<file path="src/rtl/mul_pkg.sv">
// Shared types and constants for the multiplier issue stage.
//   state_e  : dispatch FSM states
//   entry_t  : one buffered operation {a, b, tag}
package mul_pkg;

    // Latency of the iterative 32x32 multiplier this block feeds.
    localparam int MUL_LATENCY = 32;

    // Width of the tag field carried in a FIFO entry. The dispatcher's TAG_W
    // parameter is expected to match this.
    localparam int ENTRY_TAG_W = 4;

    typedef enum logic [1:0] {
        IDLE  = 2'd0,
        ISSUE = 2'd1,
        WAIT  = 2'd2,
        HOLD  = 2'd3
    } state_e;

    typedef struct packed {
        logic [31:0]            a;
        logic [31:0]            b;
        logic [ENTRY_TAG_W-1:0] tag;
    } entry_t;

endpackage

</file>
<file path="src/rtl/sync_fifo.sv">
// Single-clock FIFO, in-order, no bypass (an entry written this cycle is
// readable from the next cycle on).
//   clk, rst_n   : clock, async active-low reset (empties the FIFO)
//   push, wdata  : write request and data (ignored while full)
//   pop          : read request (ignored while empty)
//   rdata        : current head entry
//   full, empty  : occupancy flags from registered pointers
module sync_fifo #(
    parameter int WIDTH = 8,
    parameter int DEPTH = 4
) (
    input  logic             clk,
    input  logic             rst_n,
    input  logic             push,
    input  logic [WIDTH-1:0] wdata,
    input  logic             pop,
    output logic [WIDTH-1:0] rdata,
    output logic             full,
    output logic             empty
);
    localparam int AW = $clog2(DEPTH);

    logic [WIDTH-1:0] mem_q [DEPTH];
    // Pointers carry one extra MSB so full and empty are distinguishable.
    logic [AW:0] wr_ptr_q, wr_ptr_d;
    logic [AW:0] rd_ptr_q, rd_ptr_d;
    logic        do_push, do_pop;

    assign empty   = (wr_ptr_q == rd_ptr_q);
    assign full    = (wr_ptr_q[AW] != rd_ptr_q[AW]) &&
                     (wr_ptr_q[AW-1:0] == rd_ptr_q[AW-1:0]);
    assign do_push = push && !full;
    assign do_pop  = pop && !empty;
    assign rdata   = mem_q[rd_ptr_q[AW-1:0]];

    always_comb begin
        wr_ptr_d = wr_ptr_q;
        rd_ptr_d = rd_ptr_q;
        if (do_push) wr_ptr_d = wr_ptr_q + {{AW{1'b0}}, 1'b1};
        if (do_pop)  rd_ptr_d = rd_ptr_q + {{AW{1'b0}}, 1'b1};
    end

    always_ff @(posedge clk or negedge rst_n) begin
        if (!rst_n) begin
            wr_ptr_q <= '0;
            rd_ptr_q <= '0;
        end else begin
            wr_ptr_q <= wr_ptr_d;
            rd_ptr_q <= rd_ptr_d;
        end
    end

    always_ff @(posedge clk) begin
        if (do_push) mem_q[wr_ptr_q[AW-1:0]] <= wdata;
    end

endmodule

</file>
<file path="src/rtl/mul_dispatch.sv">
// Issue stage for the 32x32 iterative multiplier. Buffers operand pairs,
// issues one at a time with a single-cycle start pulse, waits for the
// product or a timeout, and returns the tagged result on a ready/valid port.
//   in_valid/in_ready/in_a/in_b       : operand stream
//   mul_valid_in/mul_a/mul_b          : start pulse and operands to multiplier
//   mul_valid_out/mul_r               : product from multiplier
//   out_valid/out_ready/out_r/out_tag : result stream
//   out_err                           : result timed out (out_r = 0)
//   busy                              : work pending or in flight
//
// state | meaning
// IDLE  | nothing in flight, waiting for a FIFO entry
// ISSUE | start pulse driven, head entry popped
// WAIT  | multiplier running, counting toward the timeout
// HOLD  | result presented, waiting for out_ready
module mul_dispatch
    import mul_pkg::*;
#(
    parameter int DEPTH       = 4,
    parameter int TAG_W       = ENTRY_TAG_W,
    parameter int MUL_TIMEOUT = MUL_LATENCY + 8
) (
    input  logic             clk,
    input  logic             rst_n,
    input  logic             in_valid,
    output logic             in_ready,
    input  logic [31:0]      in_a,
    input  logic [31:0]      in_b,
    output logic             mul_valid_in,
    output logic [31:0]      mul_a,
    output logic [31:0]      mul_b,
    input  logic             mul_valid_out,
    input  logic [63:0]      mul_r,
    output logic             out_valid,
    input  logic             out_ready,
    output logic [63:0]      out_r,
    output logic [TAG_W-1:0] out_tag,
    output logic             out_err,
    output logic             busy
);
    localparam int CW = $clog2(MUL_TIMEOUT + 1);

    state_e           state_q, state_d;
    logic [TAG_W-1:0] tag_cnt_q, tag_cnt_d;
    logic [CW-1:0]    wait_cnt_q, wait_cnt_d;
    logic             mul_valid_in_q, mul_valid_in_d;
    logic [31:0]      mul_a_q, mul_a_d;
    logic [31:0]      mul_b_q, mul_b_d;
    logic             out_valid_q, out_valid_d;
    logic [63:0]      out_r_q, out_r_d;
    logic [TAG_W-1:0] out_tag_q, out_tag_d;
    logic             out_err_q, out_err_d;

    entry_t push_entry, head;
    logic   fifo_push, fifo_pop, fifo_full, fifo_empty;
    logic   res_hit, tmo_hit;

    // Held low during reset so nothing is accepted before the FIFO is clean.
    assign in_ready  = rst_n && !fifo_full;
    assign fifo_push = in_valid && in_ready;
    assign fifo_pop  = (state_q == ISSUE);

    assign push_entry.a   = in_a;
    assign push_entry.b   = in_b;
    assign push_entry.tag = ENTRY_TAG_W'(tag_cnt_q);

    sync_fifo #(
        .WIDTH ($bits(entry_t)),
        .DEPTH (DEPTH)
    ) u_fifo (
        .clk   (clk),
        .rst_n (rst_n),
        .push  (fifo_push),
        .wdata (push_entry),
        .pop   (fifo_pop),
        .rdata (head),
        .full  (fifo_full),
        .empty (fifo_empty)
    );

    // The first WAIT cycle ignores mul_valid_out; a result on the timeout
    // cycle still wins over the error.
    assign res_hit = (state_q == WAIT) && mul_valid_out && (wait_cnt_q != '0);
    assign tmo_hit = (state_q == WAIT) && (wait_cnt_q == CW'(MUL_TIMEOUT - 1));

    always_ff @(posedge clk or negedge rst_n) begin
        if (!rst_n) state_q <= IDLE;
        else        state_q <= state_d;
    end

    always_comb begin
        state_d = state_q;
        unique case (state_q)
            IDLE:    if (!fifo_empty) state_d = ISSUE;
            ISSUE:   state_d = WAIT;
            WAIT:    if (res_hit || tmo_hit) state_d = HOLD;
            HOLD:    if (out_ready) state_d = fifo_empty ? IDLE : ISSUE;
            default: state_d = IDLE;
        endcase
    end

    always_comb begin
        tag_cnt_d      = fifo_push ? tag_cnt_q + TAG_W'(1) : tag_cnt_q;
        wait_cnt_d     = (state_q == WAIT) ? wait_cnt_q + CW'(1) : '0;
        mul_valid_in_d = (state_d == ISSUE);
        mul_a_d        = mul_a_q;
        mul_b_d        = mul_b_q;
        out_tag_d      = out_tag_q;
        out_valid_d    = (state_d == HOLD);
        out_r_d        = out_r_q;
        out_err_d      = out_err_q;
        // Operands are loaded one cycle early so they line up with the pulse.
        if (state_d == ISSUE) begin
            mul_a_d   = head.a;
            mul_b_d   = head.b;
            out_tag_d = TAG_W'(head.tag);
        end
        if (res_hit) begin
            out_r_d   = mul_r;
            out_err_d = 1'b0;
        end else if (tmo_hit) begin
            out_r_d   = '0;
            out_err_d = 1'b1;
        end
    end

    always_ff @(posedge clk or negedge rst_n) begin
        if (!rst_n) begin
            tag_cnt_q      <= '0;
            wait_cnt_q     <= '0;
            mul_valid_in_q <= 1'b0;
            mul_a_q        <= '0;
            mul_b_q        <= '0;
            out_valid_q    <= 1'b0;
            out_r_q        <= '0;
            out_tag_q      <= '0;
            out_err_q      <= 1'b0;
        end else begin
            tag_cnt_q      <= tag_cnt_d;
            wait_cnt_q     <= wait_cnt_d;
            mul_valid_in_q <= mul_valid_in_d;
            mul_a_q        <= mul_a_d;
            mul_b_q        <= mul_b_d;
            out_valid_q    <= out_valid_d;
            out_r_q        <= out_r_d;
            out_tag_q      <= out_tag_d;
            out_err_q      <= out_err_d;
        end
    end

    assign mul_valid_in = mul_valid_in_q;
    assign mul_a        = mul_a_q;
    assign mul_b        = mul_b_q;
    assign out_valid    = out_valid_q;
    assign out_r        = out_r_q;
    assign out_tag      = out_tag_q;
    assign out_err      = out_err_q;
    assign busy         = (state_q != IDLE) || !fifo_empty;

endmodule

</file>
<file path="config.mk">
export PLATFORM = ihp-sg13g2
export DESIGN_NAME = mul_dispatch
export DESIGN_NICKNAME = d
export VERILOG_FILES = /design/src/rtl/mul_pkg.sv /design/src/rtl/sync_fifo.sv /design/src/rtl/mul_dispatch.sv
export SDC_FILE = /design/constraint.sdc
export NUM_CORES = 1
export LEC_CHECK = 0
export ABC_AREA = 1
export BUFFER_PORTS_ARGS = -buffer_cell sg13g2_buf_4
export CAP_MARGIN = 5
export CORE_UTILIZATION = 36
export CTS_CLUSTER_SIZE = 4
export DETAILED_ROUTE_END_ITERATION = 10
export PLACE_DENSITY = 0.66
export SYNTH_ARGS = -nofsm -noshare
export SYNTH_HDL_FRONTEND = slang
export SYNTH_SLANG_ARGS = --single-unit
</file>
<file path="constraint.sdc">
create_clock -name clk -period 1.1 [get_ports clk]
set_input_delay 0.165 -clock clk [delete_from_list [all_inputs] [get_ports clk]]
set_output_delay 0.165 -clock clk [all_outputs]
set_load 0.005 [all_outputs]
</file>
==> results.json, run 1 <==
{
  "status": "complete, but fails checks",
  "violations": "fanout limit, setup timing",
  "vias_per_cell": 5.63,
  "seqPwrFrac_pct": 40.3,
  "whs_ns": 0.198,
  "syn_area_um2": 34500,
  "fin_util_pct": 60.0,
  "final_net_count": 3273,
  "grt_pass1_wl_mm": 136,
  "clockBufferDepth": 3,
  "cpPeakStageDelay_ns": 0.19,
  "rsz0062_at_grt": "yes",
  "fin_ws_ns": -0.298,
  "synth.area.top_cells": "dfrbpq_1, nand2_1, o21ai_1, nand3_1, inv_1",
  "syn_area_per_cell_um2": 16.5,
  "row_count": 81,
  "die_h_um": 345,
  "ys_ff_latch": 425,
  "multi_input_area_um2": 12700,
  "cts_tree": "done",
  "yosysTopAreaCell": "dfrbpq_1",
  "drt_iter0_drc": 1122,
  "drt-wirelength-per-cell_um": 29.6,
  "fin_skew_ns": 0.0223,
  "register_area_um2": 20800,
  "p_int_mw": 61.4,
  "setup_viol": 407,
  "timing.max_cap.violations": 0,
  "slew_headroom_pct": 90.8,
  "r2r_setup_slack_ns": -0.30,
  "p_leak_nw": 3020,
  "area_delta_synth_final_pct": 64.5,
  "portBuffers": 269,
  "fin_cells": 3157,
  "grt_usage_pct": 9.83,
  "core_area_um2": 94600,
  "cp.required_ns": 1.31,
  "insertion_delay_ns": 0.35,
  "grt_pass1_vias": 18357,
  "synth_top_area_share_pct": 60.3,
  "nFillCells": 4486,
  "n_antenna_cell": 0,
  "die_area_um2": 119000,
  "critPathSlowestCell": "dfrbpq_1",
  "drt.antenna.violating_nets": 0,
  "io_pins": 270,
  "numCtsBuffers": 124,
  "cts_sinks": 425,
  "slew_viol_final": 0,
  "worstPathMaxFanout": 8,
  "overflow": 0,
  "clk_root_buffer_cell": "buf_16",
  "clock.fmax_mhz": 715,
  "power_frac_clock_pct": 28.3,
  "crit_arrival_ns": 1.61,
  "place.gp.congestion": 0.492,
  "hp-class": "input port to async pin",
  "yosysSeqAreaShare_pct": 60.3,
  "p_switching_mw": 21.4,
  "vias": 17775,
  "drive_above_1_share_pct": 34.5,
  "grt_max_degree": 17,
  "crit_type": "flip-flop to flip-flop",
  "combPwrFrac_pct": 31.4,
  "sw_frac_of_total_pct": 25.9,
  "worst_pin_slew_ns": 0.230,
  "period_minus_slack_ns": 1.40,
  "initial_core_util_pct": 36.5,
  "dp_slack_ns": -0.467,
  "fin_setup_tns_ns": -62.81,
  "ys_types": 26,
  "cts.clk_slew.worst_paths_ns": 0.02,
  "post-place-cells": 2829,
  "antenna_found_initial": 0,
  "nWellTaps": 0,
  "path_cells": "xnor2_1 > nand2_1 > buf_1 > nor2_2 > nor3_2 > buf_2 > nand2_2 > buf_8 > buf_1 > buf_2 > buf_8 > o21ai_1",
  "yosysWarnings": 1,
  "endpoint_kind": "flip-flop",
  "first_pass_iters": 5,
  "htree_levels": 4,
  "drc": 0,
  "wl_mm": 93.5,
  "drv_fanout": 1,
  "fin_crit_sh_pct": 127,
  "critPathLaunchType": "flip-flop",
  "place_hpwl_mm": 64.3,
  "hold_viol_final": 0,
  "cellPowerDensity_nw_per_um2": 1460,
  "ir_drop_v": 0.0416,
  "syn_inst": 2091,
  "die_x_um": 345
}
==> power groups by stage <==
stage	clock [mW]	combinational (mW)	sequential (mW)
2_1_floorplan	0	9.56	32.1
3_3_place_gp	0	18.7	32.8
3_5_place_dp	0	19.2	32.9
4_1_cts	23.5	23.4	33.2
5_1_grt	24.3	28.0	33.8
6_report	23.5	26.0	33.3
==> layout make-up <==
class | instances | share of cell area (%)
Sequential cell | 425 | 36.7
Multi-Input combinational cell | 1363 | 22.3
Tie cell | 272 | 3.48
Clock inverter | 2 | 0.0224
Inverter | 149 | 1.48
Clock buffer | 141 | 10.5
Timing Repair Buffer | 805 | 25.6
==> worst paths after layout <==
check | start | endpoint | cells past startpoint
worst min-delay path | rst_n | u_fifo.wr_ptr_q[2] | 2
worst max-delay path | u_fifo.rd_ptr_q[1] | u_fifo.mem_q[1][54] | 12
worst min register to register | u_fifo.mem_q[1][25] | u_fifo.mem_q[1][25] | 2
max in group asynchronous | rst_n | wait_cnt_q[5] | 5
worst max register to register | u_fifo.rd_ptr_q[1] | u_fifo.mem_q[1][54] | 12
min in group clk | mul_valid_out | out_err | 5
==> metrics by stage <==
step                      instance area, um^2  power (mW)
final                                   56800        82.8
after global routing                    56800        86.1
after CTS                               54700        80.0
after detailed placement                43300        52.1
after global placement                  43200        51.5
after floorplan                         36600        41.7
==> worst max-delay path, delay by kind of cell, from the launching register on <==
kind | cells | cell delay, ns
buffers and inverters | 6 | 0.56
AOI/OAI and AO/OA | 1 | 0.09
xor gates and xnor gates | 1 | 0.12
and+or+nand+nor | 4 | 0.30
DFF | 1 | 0.19
==> placed cells by master (no fill, tap or decap), types with 68 or more instances in the layout <==
cell type,instances
dfrbpq_1,418
nand2_2,367
o21ai_1,340
buf_4,298
tiehi,272
nand2_1,260
buf_16,213
nand3_1,209
inv_1,142
dlygate4sd3_1,129
buf_8,126
buf_1,124
nor2_1,77
a22oi_1,68
==> flip-flops by register name, indices dropped and copies added, names as in the netlist <==
register / count
u_fifo.rd_ptr_q: 3
out_err: 1
u_fifo.mem_q: 272
out_valid: 1
u_fifo.wr_ptr_q: 3
out_r: 64
wait_cnt_q: 6
mul_b: 32
mul_a: 32
state_q: 2
tag_cnt_q: 4
mul_valid_in: 1
out_tag: 4
==> logic make-up after synthesis <==
| group | Yosys count | share of synthesized area (%) |
|---|---|---|
| xor gates and xnor gates | 13 | 0.547 |
| and+or+nand+nor | 937 | 21.0 |
| DFF | 425 | 60.3 |
| buffers and inverters | 302 | 6.94 |
| other | 1 | 0.0210 |
| AOI/OAI and AO/OA | 413 | 11.2 |
==> timing repair <==
item                                   4_1_cts  5_1_grt
hold buffers                               128        1
cloned                                       0        0
setup buffers                               34       39
pin swaps                                   47       70
setup endpoints to repair                  397      418
resized for setup                          456      270
endpoints found under the hold margin      253        1
==> routing by layer <==
| layer | up-vias | routed length (um) | global-route usage, % |
|---|---|---|---|
| Metal5 | - | 13 | 0 |
| Metal1 | 9057 | - | - |
| Metal4 | 2 | 3350 | 0.0851 |
| Metal2 | 8222 | 50600 | 24.6 |
| Metal3 | 494 | 39600 | 15.4 |
==> Yosys cell counts (all sizes together) <==
cell type,count
nand2,627
dfrbpq,425
o21ai,340
nand3,209
buf,153
inv,149
nor2,86
a22oi,68
xnor2,11
a21oi,5
nor2b,5
nor3,4
nand2b,3
xor2,2
and3,1
nand3b,1
or2,1
tiehi,1
(Power assumes the default switching activity.)
==> inputs of run 2 (changes only) <==
- BUFFER_PORTS_ARGS: -buffer_cell sg13g2_buf_4 -> -buffer_cell sg13g2_buf_2
- CELL_PAD_IN_SITES_DETAIL_PLACEMENT: not set -> 0
- CELL_PAD_IN_SITES_GLOBAL_PLACEMENT: not set -> 1
- PLACE_DENSITY: 0.66 -> 0.78
==> results.json, run 2 (synthesis gave the netlist of run 1 again) <==
{
  "nWellTaps": 0,
  "drc": 0,
  "first_pass_iters": 5,
  "grt_usage_pct": 9.28,
  "dr_wl_metal3_mm": 37.1,
  "p_switching_mw": 20.8,
  "drv_fanout": 1,
  "hp-class": "input port to flip-flop",
  "worstPathMaxFanout": 7,
  "period_minus_slack_ns": 1.42,
  "slew_viol_final": 0,
  "critPathLaunchType": "flip-flop",
  "power_frac_clock_pct": 28.6,
  "nFillCells": 4579,
  "largest_reg_flops": 272,
  "drt-wirelength-per-cell_um": 27.8,
  "area_delta_synth_final_pct": 60.8,
  "status": "complete, but fails checks",
  "fin_crit_sh_pct": 129,
  "drt.antenna.violating_nets": 0,
  "io_pins": 270,
  "seqPwrFrac_pct": 40.9,
  "place.gp.congestion": 0.492,
  "fin_skew_ns": 0.0500,
  "cts_tree": "done",
  "p_leak_nw": 3060,
  "worst_pin_slew_ns": 0.260,
  "final_net_count": 3283,
  "die_x_um": 345,
  "drt_iter0_drc": 920,
  "antenna_found_initial": 0,
  "timing.max_cap.violations": 0,
  "fin_cells": 3160,
  "wl_mm": 87.9,
  "wl_metal2_mm": 48.5,
  "ir_drop_v": 0.0232,
  "rsz0062_at_grt": "yes",
  "n_antenna_cell": 0,
  "grt_pass1_vias": 18147,
  "clockBufferDepth": 3,
  "combPwrFrac_pct": 30.5,
  "numCtsBuffers": 124,
  "die_h_um": 345,
  "hold_viol_final": 0,
  "violations": "fanout limit, setup timing",
  "cellPowerDensity_nw_per_um2": 1460,
  "whs_path_depth": 3,
  "drive_above_1_share_pct": 34.2,
  "p_int_mw": 60.4,
  "row_count": 81,
  "finalPower_mw": 81.2,
  "hp-start": "out_ready",
  "htree_levels": 4,
  "cts.clk_slew.worst_paths_ns": 0.02,
  "layout_commonest_cell": "dfrbpq_1",
  "core_area_um2": 94600,
  "overflow": 0,
  "clk_root_buffer_cell": "buf_16",
  "endpoint_kind": "flip-flop",
  "dp_slack_ns": -0.279,
  "reg2reg_to": "mul_a[20]",
  "portBuffers": 269,
  "vias_per_cell": 5.56,
  "die_area_um2": 119000,
  "slew_headroom_pct": 89.6,
  "grt_max_degree": 17,
  "insertion_delay_ns": 0.37,
  "post-place-cells": 2824,
  "sw_frac_of_total_pct": 25.6,
  "r2r-start": "u_fifo.wr_ptr_q[2]",
  "clock.fmax_mhz": 704,
  "hold_path_end": "state_q[1]",
  "setup_viol": 404,
  "final_cell_mix": "dfrbpq_1, nand2_2, o21ai_1",
  "fin_util_pct": 58.6,
  "fin_ws_ns": -0.321,
  "vias": 17565,
  "cts_sinks": 425,
  "crit_type": "flip-flop to flip-flop",
  "rr_worst_depth": 14,
  "initial_core_util_pct": 36.5,
  "crit_arrival_ns": 1.66,
  "cp.required_ns": 1.34,
  "r2r_setup_slack_ns": -0.32,
  "route.metal4.wl_mm": 2.40,
  "place_hpwl_mm": 61.8,
  "grt_pass1_wl_mm": 129
}
## run 2: changes by cell type in the layout (fill, tap and decap cells not counted), sizes merged
cell         previous run  this run
dlygate4sd3           129       128
buf                   817       821
## run 2: metal layers
layer   GRT usage (%)  share of wire [%]
Metal2           23.1                 55
Metal3           14.5                 42
Metal5              0              0.035
Metal4          0.326                2.7
## run 2: power groups by stage
stage | sequential (mW) | clock, mW | combinational [mW]
2_1_floorplan | 32.1 | 0 | 9.56
3_3_place_gp | 32.7 | 0 | 18.1
3_5_place_dp | 32.8 | 0 | 18.4
4_1_cts | 33.0 | 23.4 | 22.6
5_1_grt | 33.7 | 24.2 | 26.9
6_report | 33.2 | 23.3 | 24.8
## run 2: worst max path at each step
stage | to | startpoint
floorplan | u_fifo.mem_q[0][66] | u_fifo.wr_ptr_q[0]
global placement | mul_b[10] | u_fifo.rd_ptr_q[0]
detailed placement | mul_b[10] | u_fifo.rd_ptr_q[0]
CTS | busy | u_fifo.rd_ptr_q[0]
global route | mul_b[13] | u_fifo.wr_ptr_q[2]
finish | mul_a[20] | u_fifo.wr_ptr_q[2]
## run 2: through the flow
stage	cell area (um^2)	TNS (ns)	hold slack (ns)
final	55500	-75.45	0.0915
after CTS	53000	-48.79	0.00124
after global placement	41900	-56.52	0.275
after global routing	55500	-150.14	-0.124
after floorplan	36600	-0.964	0.243
after detailed placement	41900	-62.33	0.278
## run 2: worst max-delay path, cell delays in order (launching register included)
cell and delay, ns:
dfrbpq_1 0.18, xnor2_1 0.11, buf_2 0.11, buf_1 0.08, nand3_1 0.10, nand2_2 0.07, nand2_2 0.07, buf_8 0.09
nand2_2 0.08, buf_16 0.11, buf_2 0.08, buf_8 0.07, buf_16 0.06, nand2_2 0.04, nand2_1 0.03
## run 2: area by class of cell
type	count	area (um^2)	area share, %
tie	272	1970	3.56
multi-input combinational	1363	12700	22.8
inverter	149	836	1.51
sequential	425	20800	37.5
timing repair buffer	815	13300	23.9
clock buffer	134	5890	10.6
clock inverter	2	12.7	0.0229
## run 2: repair_timing
item / 4_1_cts / 5_1_grt
pin swaps: 35 / 39
setup buffers: 38 / 59
setup endpoints to repair: 399 / 414
endpoints found under the hold margin: 192 / 46
gates resized for setup: 432 / 293
hold buffers: 116 / 12
==> inputs of run 3 (changes only) <==
==> constraint.sdc (replaced) <==
create_clock -name clk -period 1.1 [get_ports clk]
set_input_delay 0.165 -clock clk [delete_from_list [all_inputs] [get_ports clk]]
set_output_delay 0.165 -clock clk [all_outputs]
set_load 0.01 [all_outputs]
==> results.json, run 3 (synthesis gave the netlist of run 1 again) <==
{
  "overflow": 0,
  "cts_tree": "done",
  "cellPowerDensity_nw_per_um2": 1470,
  "period_minus_slack_ns": 1.45,
  "dr_wl_metal3_mm": 36.9,
  "p_switching_mw": 20.9,
  "insertion_delay_ns": 0.37,
  "die_h_um": 345,
  "die_x_um": 345,
  "final_net_count": 3282,
  "drive_above_1_share_pct": 31.8,
  "fin_ws_ns": -0.348,
  "drt.antenna.violating_nets": 0,
  "fin_area_um2": 54900,
  "hold_viol_final": 0,
  "die_area_um2": 119000,
  "wl_metal2_mm": 48.3,
  "route.metal4.wl_mm": 2.19,
  "sw_frac_of_total_pct": 25.8,
  "wl_mm": 87.4,
  "clk_root_buffer_cell": "buf_16",
  "crit_type": "flip-flop to flip-flop",
  "portBuffers": 269,
  "place_hpwl_mm": 61.8,
  "clockBufferDepth": 3,
  "power_frac_clock_pct": 28.7,
  "slew_viol_final": 0,
  "dp_slack_ns": -0.279,
  "largest_reg_flops": 272,
  "grt_usage_pct": 9.27,
  "fin_util_pct": 58.0,
  "crit_arrival_ns": 1.70,
  "timing.max_cap.violations": 0,
  "whs_ns": 0.206,
  "drt_iter0_drc": 864,
  "initial_core_util_pct": 36.5,
  "endpoint_kind": "flip-flop",
  "worstPathMaxFanout": 8,
  "p_int_mw": 60.0,
  "io_pins": 270,
  "routed.top_layer": "Metal5",
  "cp.required_ns": 1.35,
  "status": "complete, but fails checks",
  "grt_max_degree": 17,
  "place_area_um2": 41900,
  "seqPwrFrac_pct": 40.9,
  "htree_levels": 4,
  "vias_per_cell": 5.54,
  "first_pass_iters": 5,
  "clock.fmax_mhz": 691,
  "grt_pass1_wl_mm": 129,
  "p_leak_nw": 3080,
  "worst_pin_slew_ns": 0.263,
  "drt-wirelength-per-cell_um": 27.7,
  "hp-class": "input port to flip-flop",
  "n_antenna_cell": 0,
  "numCtsBuffers": 124,
  "place.gp.congestion": 0.492,
  "critPathLaunchType": "flip-flop",
  "area_delta_synth_final_pct": 59.1,
  "slew_headroom_pct": 89.5,
  "nWellTaps": 0,
  "fin_skew_ns": 0.0545,
  "layout_commonest_cell": "dfrbpq_1",
  "rsz0062_at_grt": "yes",
  "vias": 17515,
  "grt_pass1_vias": 18106,
  "final_cell_mix": "dfrbpq_1, o21ai_1, nand2_1, buf_2, nand2_2",
  "cts_sinks": 425,
  "ir_drop_v": 0.0365,
  "fin_crit_sh_pct": 132,
  "cts.clk_slew.worst_paths_ns": 0.02,
  "combPwrFrac_pct": 30.4,
  "setup_viol": 410,
  "drc": 0,
  "core_area_um2": 94600,
  "drv_fanout": 1,
  "antenna_found_initial": 0,
  "row_count": 81,
  "violations": "fanout limit, setup timing"
}
-- run 3: path summary, 6_finish.rpt --
kind	startpoint	end	slack [ns]	cells past startpoint
setup / recovery	u_fifo.rd_ptr_q[0]	mul_b[5]	-0.35	13
hold / removal	mul_valid_out	out_err	0.21	5
hold reg to reg	mul_b[6]	mul_b[6]	0.28	2
min in group asynchronous	rst_n	out_r[52]	0.29	2
setup reg to reg	u_fifo.rd_ptr_q[0]	mul_b[5]	-0.35	13
max in group asynchronous	rst_n	mul_b[7]	0.17	5
-- run 3: layer usage --
metal,vias up,track usage [%]
Metal2,8090,23.2
Metal1,9085,-
Metal4,4,0.216
Metal5,-,0
Metal3,336,14.5
-- run 3: worst max-delay path, cell delays in order (launching register included) --
cell and delay, ns:
dfrbpq_2 0.19, buf_2 0.08, xor2_1 0.10, nor2_1 0.09, nand3_1 0.11, nand2_2 0.06, nand2_2 0.07, buf_8 0.09
nand2_2 0.08, buf_16 0.11, buf_1 0.16, buf_16 0.12, nand2_2 0.04, nand2_1 0.03
-- run 3: cell type report --
cell class | count | area, um^2
flip-flops and latches | 425 | 20800
fillers | 4635 | 39700
multi-input cells | 1363 | 12400
clock buffers | 134 | 5890
tie cells | 272 | 1970
inverters | 149 | 835
clock inverters | 2 | 12.7
repair buffers | 814 | 13000
-- run 3: power by group through the flow --
stage               sequential, mW  combinational [mW]  clock (mW)
finish                        33.1                24.6        23.2
CTS                           32.9                22.6        23.4
global route                  33.5                26.7        24.2
global placement              32.7                18.4           0
detailed placement            32.8                18.8           0
floorplan                     32.5                9.56           0
-- run 3: metrics by stage --
stage	cells	power, mW	TNS [ns]
6_report	3159	81.0	-76.55
5_1_grt	3159	84.5	-157.79
4_1_cts	3114	78.9	-51.92
3_5_place_dp	2824	51.6	-62.33
3_3_place_gp	2822	51.1	-56.52
2_1_floorplan	2362	42.0	-0.971
-- run 3: repair_timing --
item | in CTS | in global routing
resized for setup | 314 | 320
hold buffers | 116 | 13
endpoints found under the setup margin | 399 | 417
pin swaps | 32 | 44
hold endpoints to repair | 192 | 46
setup buffers | 52 | 53
